[config.mk]
export PLATFORM = ihp-sg13g2
export DESIGN_NAME = reg_mux_stream
export DESIGN_NICKNAME = d
export VERILOG_FILES = /design/src/rtl/reg_mux_stream.sv
export SDC_FILE = /design/constraint.sdc
export NUM_CORES = 1
export LEC_CHECK = 0
export BUFFER_PORTS_ARGS = -buffer_cell sg13g2_buf_2
export CAP_MARGIN = 40
export CORE_AREA = 20 20 83 86
export CTS_CLUSTER_DIAMETER = 150
export DETAILED_ROUTE_END_ITERATION = 8
export DIE_AREA = 0 0 103 106
export PLACE_DENSITY = 0.78
export REMOVE_ABC_BUFFERS = 1
export SLEW_MARGIN = 20
export SYNTH_ARGS = -nofsm -noshare
export SYNTH_HDL_FRONTEND = slang
export SYNTH_SLANG_ARGS = --single-unit
[constraint.sdc]
create_clock -name Clock -period 1.4 [get_ports Clock]
set_input_delay 0.14 -clock Clock [delete_from_list [all_inputs] [get_ports Clock]]
set_output_delay 0.14 -clock Clock [all_outputs]
set_load 0.005 [all_outputs]
[src/rtl/reg_mux_stream.sv]
// reg_mux_stream: N-channel stream multiplexer with a one-deep registered output.
// Mode 0 forwards the channel named by Select; Mode 1 arbitrates round-robin
// starting after the last granted channel. Optional transfer counter is built
// when the macro REG_MUX_STREAM_COUNT_EN is defined.
module reg_mux_stream #(
    parameter int INPUT_BIT_WIDTH = 8,
    parameter int CHANNELS        = 4,
    parameter int BUS_WIDTH       = 2
) (
    input  logic                                Clock,
    input  logic                                Reset,
    input  logic [CHANNELS*INPUT_BIT_WIDTH-1:0] InputData,
    input  logic [CHANNELS-1:0]                 InputValid,
    output logic [CHANNELS-1:0]                 InputReady,
    input  logic [BUS_WIDTH-1:0]                Select,
    input  logic                                Mode,
    output logic [INPUT_BIT_WIDTH-1:0]          Output,
    output logic                                OutputValid,
    input  logic                                OutputReady,
    output logic [BUS_WIDTH-1:0]                OutputChannel
`ifdef REG_MUX_STREAM_COUNT_EN
    ,
    output logic [15:0]                         TransferCount
`endif
);

    // Registered output stage and round-robin pointer.
    logic [INPUT_BIT_WIDTH-1:0] out_data_q, out_data_d;
    logic [BUS_WIDTH-1:0]       out_chan_q, out_chan_d;
    logic                       out_valid_q, out_valid_d;
    logic [BUS_WIDTH-1:0]       ptr_q, ptr_d;

    // Arbitration results for the current cycle.
    logic                       grant_valid;
    logic [BUS_WIDTH-1:0]       grant_idx;
    logic [INPUT_BIT_WIDTH-1:0] grant_data;
    logic                       load_en;
    logic                       in_xfer;
    logic                       out_xfer;
    int                         rr_dist;
    int                         rr_best;

    // The output register may accept a word when empty or when being drained.
    assign load_en  = !out_valid_q || OutputReady;
    assign out_xfer = out_valid_q && OutputReady;
    assign in_xfer  = |InputReady;

    // Pick the granted channel: fixed Select in Mode 0, rotating priority in Mode 1.
    always_comb begin
        // NOTE: every combinational output gets a default first so no path leaves it unassigned (no latch).
        grant_valid = 1'b0;
        grant_idx   = '0;
        rr_dist     = 0;
        rr_best     = CHANNELS;
        if (!Mode) begin
            // Select values at or above CHANNELS never match a channel, so they grant nothing.
            for (int c = 0; c < CHANNELS; c++) begin
                if (int'(Select) == c && InputValid[c]) begin
                    grant_valid = 1'b1;
                    grant_idx   = BUS_WIDTH'(c);
                end
            end
        end else begin
            // Distance from Pointer+1, wrapped modulo CHANNELS; the nearest valid channel wins.
            for (int c = 0; c < CHANNELS; c++) begin
                rr_dist = c - int'(ptr_q) - 1;
                if (rr_dist < 0) rr_dist = rr_dist + CHANNELS;
                if (InputValid[c] && rr_dist < rr_best) begin
                    rr_best     = rr_dist;
                    grant_valid = 1'b1;
                    grant_idx   = BUS_WIDTH'(c);
                end
            end
        end
    end

    // Extract the granted channel's word from the packed input bus.
    always_comb begin
        grant_data = '0;
        for (int c = 0; c < CHANNELS; c++) begin
            if (int'(grant_idx) == c) grant_data = InputData[c*INPUT_BIT_WIDTH +: INPUT_BIT_WIDTH];
        end
    end

    // One-hot ready to the granted channel, only when the output can load and not in reset.
    always_comb begin
        InputReady = '0;
        for (int c = 0; c < CHANNELS; c++) begin
            InputReady[c] = !Reset && grant_valid && load_en && (int'(grant_idx) == c);
        end
    end

    // Next state of the output register and the round-robin pointer.
    always_comb begin
        out_data_d  = out_data_q;
        out_chan_d  = out_chan_q;
        out_valid_d = out_valid_q;
        ptr_d       = ptr_q;
        if (load_en) begin
            if (in_xfer) begin
                out_data_d  = grant_data;
                out_chan_d  = grant_idx;
                out_valid_d = 1'b1;
                if (Mode) ptr_d = grant_idx;
            end else begin
                // Drained with nothing new: word stays visible but is no longer valid.
                out_valid_d = 1'b0;
            end
        end
    end

    // State registers with synchronous reset; reset discards any held word.
    always_ff @(posedge Clock) begin
        // NOTE: sequential state uses non-blocking assignments so all flops update from pre-edge values.
        if (Reset) begin
            out_data_q  <= '0;
            out_chan_q  <= '0;
            out_valid_q <= 1'b0;
            ptr_q       <= BUS_WIDTH'(CHANNELS - 1);
        end else begin
            out_data_q  <= out_data_d;
            out_chan_q  <= out_chan_d;
            out_valid_q <= out_valid_d;
            ptr_q       <= ptr_d;
        end
    end

    assign Output        = out_data_q;
    assign OutputChannel = out_chan_q;
    assign OutputValid   = out_valid_q;

`ifdef REG_MUX_STREAM_COUNT_EN
    logic [15:0] count_q, count_d;

    // Count output transfers; wraps naturally at 16 bits.
    always_comb begin
        count_d = count_q;
        if (out_xfer) count_d = count_q + 16'd1;
    end

    // Transfer counter register.
    always_ff @(posedge Clock) begin
        if (Reset) count_q <= '0;
        else       count_q <= count_d;
    end

    assign TransferCount = count_q;
`else
    // Without the counter the drain strobe has no consumer.
    logic unused_out_xfer;
    assign unused_out_xfer = out_xfer;
`endif

endmodule

## Word level (Yosys, flattened, before mapping)

Index checks and enable logic that the tools add are counted.

- Muxes and demuxes: 35
- Magnitude comparators: 8
- Add/subtract/negate cells: 12
- Eq/ne operators: 6
- Reduce and logical (&&, ||, !) cells: 22

Operators by type and width:

| kind | number |
|---|---|
| $mux W32 | 14 |
| $lt A32 B32 Y1 | 3 |
| $lt A32 B4 Y1 const B | 1 |
| $mux W8 | 4 |
| $add A4 B4 Y5 const B | 4 |
| $lt A4 B1 Y1 const B | 4 |
| $sub A3 B2 Y4 const B | 4 |
| $logic_and A1 B1 Y1 | 14 |
| $mux W1 | 12 |
| $mux W2 | 5 |
| $eq A2 B2 Y1 const B | 4 |
| $sub A1 B2 Y3 const A | 2 |
| $sub A2 B2 Y3 const A | 2 |
| $eq A2 B1 Y1 const B | 2 |
| $logic_not A2 Y1 | 2 |
| $reduce_or A4 Y1 | 1 |
| $reduce_and A3 Y1 | 1 |
| $logic_not A1 Y1 | 2 |
| $reduce_and A2 Y1 | 1 |
| $logic_or A1 B1 Y1 | 1 |

- Logic and storage cells: 87
- Bits in registers: 13
- Bits of input ports: 42
- Output and inout bits: 15

## Longest topological paths before layout

Gate-level depths: netlist of the first run.

- Depth in word-level cells: 26
- Gate-level depth with buffers: 7
- Depth with buffers taken out: 6

## Least setup slack after synthesis of the first run

OpenSTA, ideal clock, no wires.

- Path kind: register to register
- Start point: register ptr_q[1]
- End point: register out_data_q[1], in the netlist Output[1]
- Stages on the path, launching flop included: 8
- Clock period less this slack: 1.199 ns
- Path buffers: 1
- Arrival time: 1.077 ns
- Setup time: 0.122 ns
- Data required time: 1.278 ns
- Slack: 0.201 ns
- Path through: dfrbpq_1 nor2b_2 o21ai_1 a221oi_1 nor2_2 buf_8 mux4_1 mux2_1

- Word-level cells in the longest chain between the ends: 26
- Elaborated cells between the ends (all ways): 63
- Classes of those cells: 12 x add/sub; 8 x order compare; 3 x eq/ne; 27 x mux; 13 x reduce/logical

Ends and longest elaborated chain:

| element | line | RTL |
|---|---|---|
| start: declaration | 31 | `logic [BUS_WIDTH-1:0] ptr_q, ptr_d;` |
| start signal: assignment | 119 | `ptr_q <= BUS_WIDTH'(CHANNELS - 1);` |
| start signal: assignment | 124 | `ptr_q <= ptr_d;` |
| $sub A1 B2 Y3 | 66 | `rr_dist = c - int'(ptr_q) - 1;` |
| $sub A3 B2 Y4 | 66 |  |
| $add A4 B4 Y5 or $lt A4 B1 Y1 (tied branches) | 67 | `if (rr_dist < 0) rr_dist = rr_dist + CHANNELS;` |
| $mux W32 | 67 |  |
| $mux W32 | 55 | `if (!Mode) begin` |
| $lt A32 B4 Y1 | 68 | `if (InputValid[c] && rr_dist < rr_best) begin` |
| $logic_and A1 B1 Y1 | 68 |  |
| $mux W32 | 68 |  |
| [... 9 more ...] | n/a |  |
| $lt A32 B32 Y1 | 68 |  |
| $logic_and A1 B1 Y1 | 68 |  |
| $mux W2 or $mux W1 (tied branches) | 68 |  |
| $mux W2 or $mux W1 (tied branches) | 55 |  |
| $logic_not A2 Y1 or $logic_and A1 B1 Y1 (tied branches) | 81, 89 |  |
| $mux W8 or $logic_and A1 B1 Y1 (tied branches) (2 in a row) | 81, 89 |  |
| $mux W8 or $reduce_or A4 Y1 (tied branches) | 81, 46 |  |
| $mux W8 or $reduce_and A2 Y1 (tied branches) | n/a |  |
| end signal: assignment | 121 | `out_data_q <= out_data_d;` |
| end: declaration | 28 | `logic [INPUT_BIT_WIDTH-1:0] out_data_q, out_data_d;` |

Several ways; a longest one is shown, not always the timed one. The select of a mux whose other input is x is not followed.
A chain may end at the register's enable or synchronous reset.

## Worst setup path in the final report of the first run

- Start point: register ptr_q[1]
- End point: output InputReady[3]

- Word-level cells in the longest chain between the ends: 24
- Elaborated cells between the ends (all ways): 51
- Classes of those cells: 12 x add/sub; 8 x order compare; 1 x eq/ne; 23 x mux; 7 x reduce/logical

Ends and longest elaborated chain:

| element | line | RTL |
|---|---|---|
| $sub A1 B2 Y3 | 66 |  |
| $sub A3 B2 Y4 | 66 |  |
| $add A4 B4 Y5 or $lt A4 B1 Y1 (tied branches) | 67 |  |
| $mux W32 | 67 |  |
| $mux W32 | 55 |  |
| $lt A32 B4 Y1 | 68 |  |
| $logic_and A1 B1 Y1 | 68 |  |
| $mux W32 | 68 |  |
| [... 7 more ...] | n/a |  |
| $mux W32 | 68 |  |
| $mux W32 | 55 |  |
| $lt A32 B32 Y1 | 68 |  |
| $logic_and A1 B1 Y1 | 68 |  |
| $mux W1 | 68 |  |
| $mux W1 | 55 |  |
| $logic_and A1 B1 Y1 (2 in a row) | 89 | `InputReady[c] = !Reset && grant_valid && load_en && (int'(grant_idx) == c);` |
| $logic_and A1 B1 Y1 * | 89 |  |
| end: declaration | 14 | `output logic [CHANNELS-1:0] InputReady,` |

Mark *: on every way between the ends. The rest lies on a longest branch, timed or not. The select of a mux whose other input is x is not followed.

==> results of run 1 <==
-- worst max-delay path, cell delays in order, from the launching register on --
cell      delay, ps
dfrbpq_2        240
nand2_1          80
o21ai_1          50
nand4_1         150
nand2_1          80
buf_4           130
nand2_1          80
nor3_1          100
buf_2           110
-- flip-flops by register name (all words and copies together) (netlist names) --
signal / cells
Output: 8
ptr_q: 2
OutputValid: 1
OutputChannel: 2
-- kinds of logic (layout without fill, tap and decap cells) --
logic type | Yosys count | after routing | share of synthesized area
multiplexers | 20 | 20 | 0.312
buffers and inverters | 9 | 77 | 0.0716
flip-flops | 13 | 13 | 0.364
AO/OA/AOI/OAI | 10 | 10 | 0.0550
AND/OR/NAND/NOR | 37 | 37 | 0.193
other | 1 | 13 | 0.00415
-- placed cells by master, fill, tap and decap left out, types with 7 or more instances in the layout --
| cell type | netlist | routed |
|---|---|---|
| buf_1 | 0 | 9 |
| buf_2 | 0 | 60 |
| dfrbpq_1 | 13 | 11 |
| mux2_1 | 9 | 9 |
| mux4_1 | 9 | 9 |
| nand2_1 | 7 | 7 |
| nor2b_1 | 9 | 9 |
| o21ai_1 | 8 | 8 |
| tiehi | 1 | 13 |
-- routing by layer --
layer / up-vias / share of wire
Metal5: - / 0
Metal1: 491 / -
Metal4: 0 / 0.013
Metal3: 16 / 0.31
Metal2: 404 / 0.67
-- stage by stage --
step           setup TNS, ps  total power (W)  cells
2_1_floorplan              0         0.000732     98
5_1_grt                -89.7          0.00101    170
6_report                   0         0.000975    170
4_1_cts                    0         0.000975    166
3_5_place_dp               0         0.000857    162
3_3_place_gp               0         0.000847    162
-- final cells by class --
cell class | instances | share of cell area
Multi-Input combinational cell | 67 | 0.404
Sequential cell | 13 | 0.264
Timing Repair Buffer | 68 | 0.256
Tie cell | 13 | 0.0389
Inverter | 5 | 0.0239
Clock buffer | 3 | 0.0112
Clock inverter | 1 | 0.00224
-- timing repair --
action / 4_1_cts / 5_1_grt
resized for setup: 0 / 2
setup buffers: 0 / 4
setup endpoints to repair: 0 / 4
hold buffers: 0 / 0
-- final timing paths --
kind | slack, ps | cells past startpoint | end | start
max reg2reg | 110 | 8 | Output[0] | ptr_q[1]
min | 180 | 3 | OutputValid | OutputReady
max | 50 | 8 | InputReady[3] | ptr_q[1]
min reg2reg | 310 | 2 | OutputChannel[0] | OutputChannel[0]
-- power breakdown --
group          switching, W  internal, W
sequential        0.0000158     0.000552
combinational      0.000106     0.000176
clock             0.0000789    0.0000454
total              0.000201     0.000774
==> impl_metrics.ini, run 1 <==
[status]
status = finished, final reports clean

[timing]
setup_viol = 0
relSlewSlack = 0.908
finalCritPeriodShare = 0.965
period_minus_slack_ps = 1350
worstMarginPinSlew_ps = 231
hold_viol = 0
skew_ps = 11.2
slew_violations = 0
layout_setup_ws_ps = 48.4
hold_ws_ps = 181
max_freq_mhz = 740
fanout_violations = 0

[final_layout]
drive_gt1_frac = 0.412
seq_area_sq_um = 640
final_util = 0.643
syn_to_final_growth_pct = 38.7
nFillCells = 201
final_nets = 213
stdcell_area_sq_um = 2430
antenna_cells = 0
multi_input_area_sq_um = 980

[global_routing]
grt_overflow = 0
use_metal2 = 0.173
grt_max_degree = 9
grt.metal3_usage = 0.0635
use_metal4 = 0
grt_pass1_vias = 936
top_usage_layer = Metal2
grtUsageTotal = 0.0549
antenna_found_initial = 0
grt_pass1_wl_microns = 6490

[power]
ir_worst_vdd_mv = 2.58
powerDensity_nw_per_um2 = 402
power_leakage_nw = 100

[cts]
cts_tree = done
cts_buffers = 3
cts.htree.levels = 1
clk_latency_ps = 180
ctsRootBufferMaster = buf_2
cts.sinks = 13
clk_pin_slew_worst_paths_ps = 80
clock_path_buffers = 2

[detailed_routing]
wl_metal4_microns = 58
vias = 911
first_pass_iters = 4
wl_metal3_microns = 1390
drcViolationCount = 0
avgRoutedWirePerCell_microns = 26.2
metal2_length_microns = 3000
routed_wl_microns = 4450
vias_per_cell = 5.36
dr.first_iter.drc_count = 54
ant_nets = 0

[logic_synthesis]
ys_types = 26
netlist_instances = 90
synth_seq_cells = 13
yosys_warnings = 1
synthTopCellsByCount = dfrbpq_1, mux2_1, mux4_1, nor2b_1, o21ai_1
post-synth-top-count-cell = dfrbpq_1
syn_area_sq_um = 1750
syn_area_per_cell_sq_um = 19.4
ys_top_cells_by_area = dfrbpq_1, mux4_1, mux2_1, nor2b_1, o21ai_1
synth_seq_area_share = 0.364
synth_top_area_cell = dfrbpq_1
synth_ff_type = dfrbpq_1
synth_top_cell_area_share = 0.364

[run]
maxCapViolCount = 0

[die]
die_area_sq_um = 10900
ioPinCount = 57
n_tap_cell = 0
start_util = 0.463
coreArea_sq_um = 3770
die_w_microns = 103
die-height_microns = 106
rows = 16

[critical_path]
startpoint_type = register
worstSetupPathType = register to primary output
endpoint_kind = primary output
arrival_ps = 1210
cp.required_ps = 1260
worstPathMaxFanout = 7

[place]
place.gp.congestion = 0.586
dpl-instance-area_sq_um = 2360
pre_cts_slack_ps = 78.0
dp.final_hpwl_microns = 3880
io_buffers = 56

[min_path]
hp-class = input port to register
Note: power is estimated with default switching activity, not from simulation.
==> run 2: changes to the inputs <==
--- a/config.mk
+++ b/config.mk
@@ -13,6 +13,7 @@
 export DIE_AREA = 0 0 103 106
 export PLACE_DENSITY = 0.78
 export REMOVE_ABC_BUFFERS = 1
+export SETUP_SLACK_MARGIN = 0.05
 export SLEW_MARGIN = 20
 export SYNTH_ARGS = -nofsm -noshare
 export SYNTH_HDL_FRONTEND = slang
==> impl_metrics.ini, run 2 (synthesized netlist as in run 1, its figures left out) <==
[detailed_routing]
first_pass_iters = 4
avgRoutedWirePerCell_microns = 26.4
vias = 930
routed_wl_microns = 4550
vias_per_cell = 5.41
dr.first_iter.drc_count = 49
drcViolationCount = 0
ant_nets = 0

[timing]
setup_tns_ps = 0
hold_viol = 0
period_minus_slack_ps = 1330
rsz0062_at_grt = true
skew_ps = 11.1
relSlewSlack = 0.893
max_freq_mhz = 750
setup_viol = 0
fanout_violations = 0
finalCritPeriodShare = 0.952
layout_setup_ws_ps = 67.5
worstMarginPinSlew_ps = 267
slew_violations = 0

[cts]
ctsRootBufferMaster = buf_2
clk_latency_ps = 180
cts_buffers = 3
cts.sinks = 13
cts.htree.levels = 1
clock_path_buffers = 2
clk_pin_slew_worst_paths_ps = 80
cts_tree = done
holdBufCountCts = 0

[global_routing]
grt_max_degree = 9
grt_pass1_wl_microns = 6460
grtUsageTotal = 0.0547
grt_overflow = 0
grt_pass1_vias = 935
antenna_found_initial = 0

[die]
ioPinCount = 57
start_util = 0.463
die_w_microns = 103
coreArea_sq_um = 3770
n_tap_cell = 0
die-height_microns = 106
die_area_sq_um = 10900
rows = 16

[power]
ir_worst_vdd_mv = 2.58
power_leakage_nw = 99.1
powerDensity_nw_per_um2 = 400

[critical_path]
worstSetupPathType = register to primary output
endpoint_kind = primary output
cp.required_ps = 1260
arrival_ps = 1190
startpoint_type = register
r2r_cells = 8
worstPathMaxFanout = 7

[place]
dp.final_hpwl_microns = 3880
io_buffers = 56
pre_cts_slack_ps = 78.0
dpl-instance-area_sq_um = 2360
place.gp.congestion = 0.586

[status]
status = finished, final reports clean

[run]
maxCapViolCount = 0

[final_layout]
final_nets = 215
nFillCells = 200
largest_reg_flops = 8
antenna_cells = 0
syn_to_final_growth_pct = 40.0
final_util = 0.649
stdcell_area_sq_um = 2450
final_common_cell = buf_2
layout_common_cells = buf_2, tiehi, dfrbpq_1, buf_1
drive_gt1_frac = 0.419

[min_path]
whs_path_depth = 3
hp-class = input port to register
==> run 2: cell types whose count changed in the layout (fill, tap and decap cells not counted) <==
| cell | change |
|---|---|
| buf_1 | +2 |
| and4_1 | -1 |
| and4_2 | +1 |
| nor3_1 | -1 |
| nor3_2 | +1 |
==> run 2: metrics by stage <==
stage,hold WS [ps],power [W],instances
after floorplan,196,0.000732,98
after global placement,286,0.000847,162
after detailed placement,294,0.000857,162
after CTS,177,0.000976,166
after global routing,194,0.00102,172
final,182,0.000980,172
==> run 2: final timing paths <==
| path | startpoint | to | slack [ps] |
|---|---|---|---|
| max | ptr_q[1] | InputReady[3] | 70 |
| min | OutputReady | OutputValid | 180 |
| max reg2reg | ptr_q[1] | Output[0] | 140 |
| min reg2reg | OutputChannel[0] | OutputChannel[0] | 310 |
==> run 2: cell type report <==
type,instances,area (sq um),share of cell area
multi-input combinational,67,989,0.404
sequential,13,640,0.261
timing repair buffer,70,635,0.259
tie,13,94.3,0.0385
inverter,5,58.1,0.0237
clock buffer,3,27.2,0.0111
clock inverter,1,5.44,0.00222
==> run 2: per-layer routing <==
layer,vias to the layer above,GRT usage,wire length [microns],share of wire
Metal1,496,-,-,-
Metal2,416,0.173,3080,0.68
Metal3,18,0.0632,1390,0.31
Metal4,0,0,82,0.018
Metal5,-,0,0,0
==> run 2: critical path: stages (launching register included) <==
cell and delay [ps]:
dfrbpq_2 240, nand2_1 80, o21ai_1 50, nand4_1 150
nand2_1 70, buf_4 130, nand2_1 100, nor3_2 80
buf_2 100
==> run 2: power breakdown <==
group	internal, W	total [W]	switching [W]
registers	0.000552	0.000568	0.0000158
clock network	0.0000454	0.000125	0.0000795
logic	0.000179	0.000287	0.000108
==> run 2: what timing repair did <==
item / 4_1_cts / 5_1_grt
resized for setup: 1 / 3
setup buffers: 0 / 6
setup endpoints to repair: 1 / 5
pin swaps: 0 / 4
==> run 3: changes to the inputs <==
==> constraint.sdc (replaced) <==
create_clock -name Clock -period 1.4 [get_ports Clock]
set_input_delay 0.28 -clock Clock [delete_from_list [all_inputs] [get_ports Clock]]
set_output_delay 0.28 -clock Clock [all_outputs]
set_load 0.005 [all_outputs]
==> impl_metrics.ini, run 3 (synthesized netlist as in run 1, its figures left out) <==
[status]
status = finished, violations left
violations = negative setup slack

[power]
power_leakage_nw = 89.8
power_switching_share = 0.217
power_frac_seq = 0.537
powerDensity_nw_per_um2 = 378
power_frac_comb = 0.339
p_switching_w = 0.000230
p_int_w = 0.000827
ir_worst_vdd_mv = 2.64
clkPwrFrac = 0.124

[timing]
setup_viol = 4
slew_violations = 0
skew_ps = 8.12
hold_viol = 0
rsz0062_at_grt = true
layout_setup_ws_ps = -143
worstMarginPinSlew_ps = 228
max_freq_mhz = 648
hold_ws_ps = 308
period_minus_slack_ps = 1540
finalCritPeriodShare = 1.10
relSlewSlack = 0.909
fanout_violations = 0

[final_layout]
layout_common_cells = buf_2, buf_1, tiehi, dfrbpq_1
antenna_cells = 0
largest_reg_flops = 8
syn_to_final_growth_pct = 59.8
final_util = 0.740
final_nets = 232
drive_gt1_frac = 0.455
final_common_cell = buf_2
nFillCells = 155

[die]
rows = 16
die-height_microns = 106
ioPinCount = 57
die_area_sq_um = 10900
die_w_microns = 103
start_util = 0.463
coreArea_sq_um = 3770
n_tap_cell = 0

[detailed_routing]
vias_per_cell = 5.61
ant_nets = 0
top_layer = Metal4
first_pass_iters = 4
wl_metal3_microns = 1580
wl_metal4_microns = 360
routed_wl_microns = 5370
dr.first_iter.drc_count = 119
avgRoutedWirePerCell_microns = 28.4
metal2_length_microns = 3430
drcViolationCount = 0
vias = 1061

[global_routing]
grt_overflow = 0
antenna_found_initial = 0
grt_pass1_wl_microns = 7640
grtUsageTotal = 0.0661
grt_pass1_vias = 1064
grt_max_degree = 9

[critical_path]
cp_common_cell = buf_2
cp.required_ps = 1120
cpMaxStageDelayCell = mux4_1
cp_cell_sequence = buf_16 -> mux4_1 -> or2_1 -> and4_2 -> nand3_1 -> buf_2 -> buf_1 -> nor2_1 -> buf_2
crit_family = simple AND/OR/NAND/NOR gates
startpoint_type = input port
worstSetupPathType = input port to primary output
arrival_ps = 1260
endpoint_kind = primary output
cpPeakStageDelay_ps = 190
worstPathMaxFanout = 3
crit_buf_inv = 4

[place]
io_buffers = 56
dp.final_hpwl_microns = 4110
place.gp.congestion = 0.581

[cts]
clk_pin_slew_worst_paths_ps = 90
holdBufCountCts = 0
cts_tree = done
cts.htree.levels = 1
cts_buffers = 3
ctsRootBufferMaster = buf_2
cts.sinks = 13
clock_path_buffers = 2
clk_latency_ps = 180

[min_path]
hp-class = input port to register

[run]
maxCapViolCount = 0
==> run 3: changes by cell type in the layout (fill, tap and decap cells not counted), sizes merged <==
cell	change
buf	+17
==> run 3: power by group through the flow <==
stage	clock, W	combinational (W)	sequential, W
after floorplan	0	0.000156	0.000576
after global placement	0	0.000280	0.000576
after detailed placement	0	0.000291	0.000578
after CTS	0.000137	0.000316	0.000566
after global routing	0.000151	0.000383	0.000570
final	0.000131	0.000358	0.000568
==> run 3: worst reg2reg max path: stages, from the launching register on <==
cell      delay (ps)
dfrbpq_2         240
buf_1             90
nor2b_2           50
o21ai_1           70
a221oi_1         230
nor2_2           110
buf_8            100
buf_16            80
mux4_1           190
mux2_1           100
==> run 3: layout make-up <==
class / count / area [sq um] / area share
clock inverters: 1 / 5.44 / 0.00195
flip-flops and latches: 13 / 640 / 0.229
clock buffers: 3 / 27.2 / 0.00974
multi-input cells: 67 / 1010 / 0.363
inverters: 5 / 58.1 / 0.0208
repair buffers: 87 / 954 / 0.342
tie cells: 13 / 94.3 / 0.0338
==> run 3: final timing paths <==
path	from	endpoint	slack [ps]	cells after the start
hold / removal	OutputReady	OutputValid	310	3
hold reg to reg	OutputChannel[0]	OutputChannel[0]	320	2
setup / recovery	Select[1]	InputReady[0]	-140	9
setup reg to reg	ptr_q[1]	Output[5]	20	9
==> run 3: what timing repair did <==
item                                    in CTS  in global routing
pin swaps                                    8                  9
resized for setup                            8                 18
setup buffers                               15                  8
endpoints found under the setup margin       5                 13
==> run 3: per-stage QoR <==
stage / worst slack [ps] / cell area [sq um] / instances / setup TNS, ps / total power (W)
4_1_cts: -22.9 / 2630 / 185 / -22.9 / 0.00102
5_1_grt: -205 / 2790 / 189 / -1410 / 0.00110
6_report: -143 / 2790 / 189 / -389 / 0.00106
3_3_place_gp: -43.8 / 2420 / 166 / -43.8 / 0.000856
2_1_floorplan: 3.19 / 1770 / 98 / 0 / 0.000732
3_5_place_dp: -58.7 / 2420 / 166 / -476 / 0.000869
==> run 3: layer usage <==
layer / up-vias / track usage
Metal1: 533 / -
Metal2: 472 / 0.213
Metal5: - / 0
Metal3: 56 / 0.0662
Metal4: 0 / 0.00966
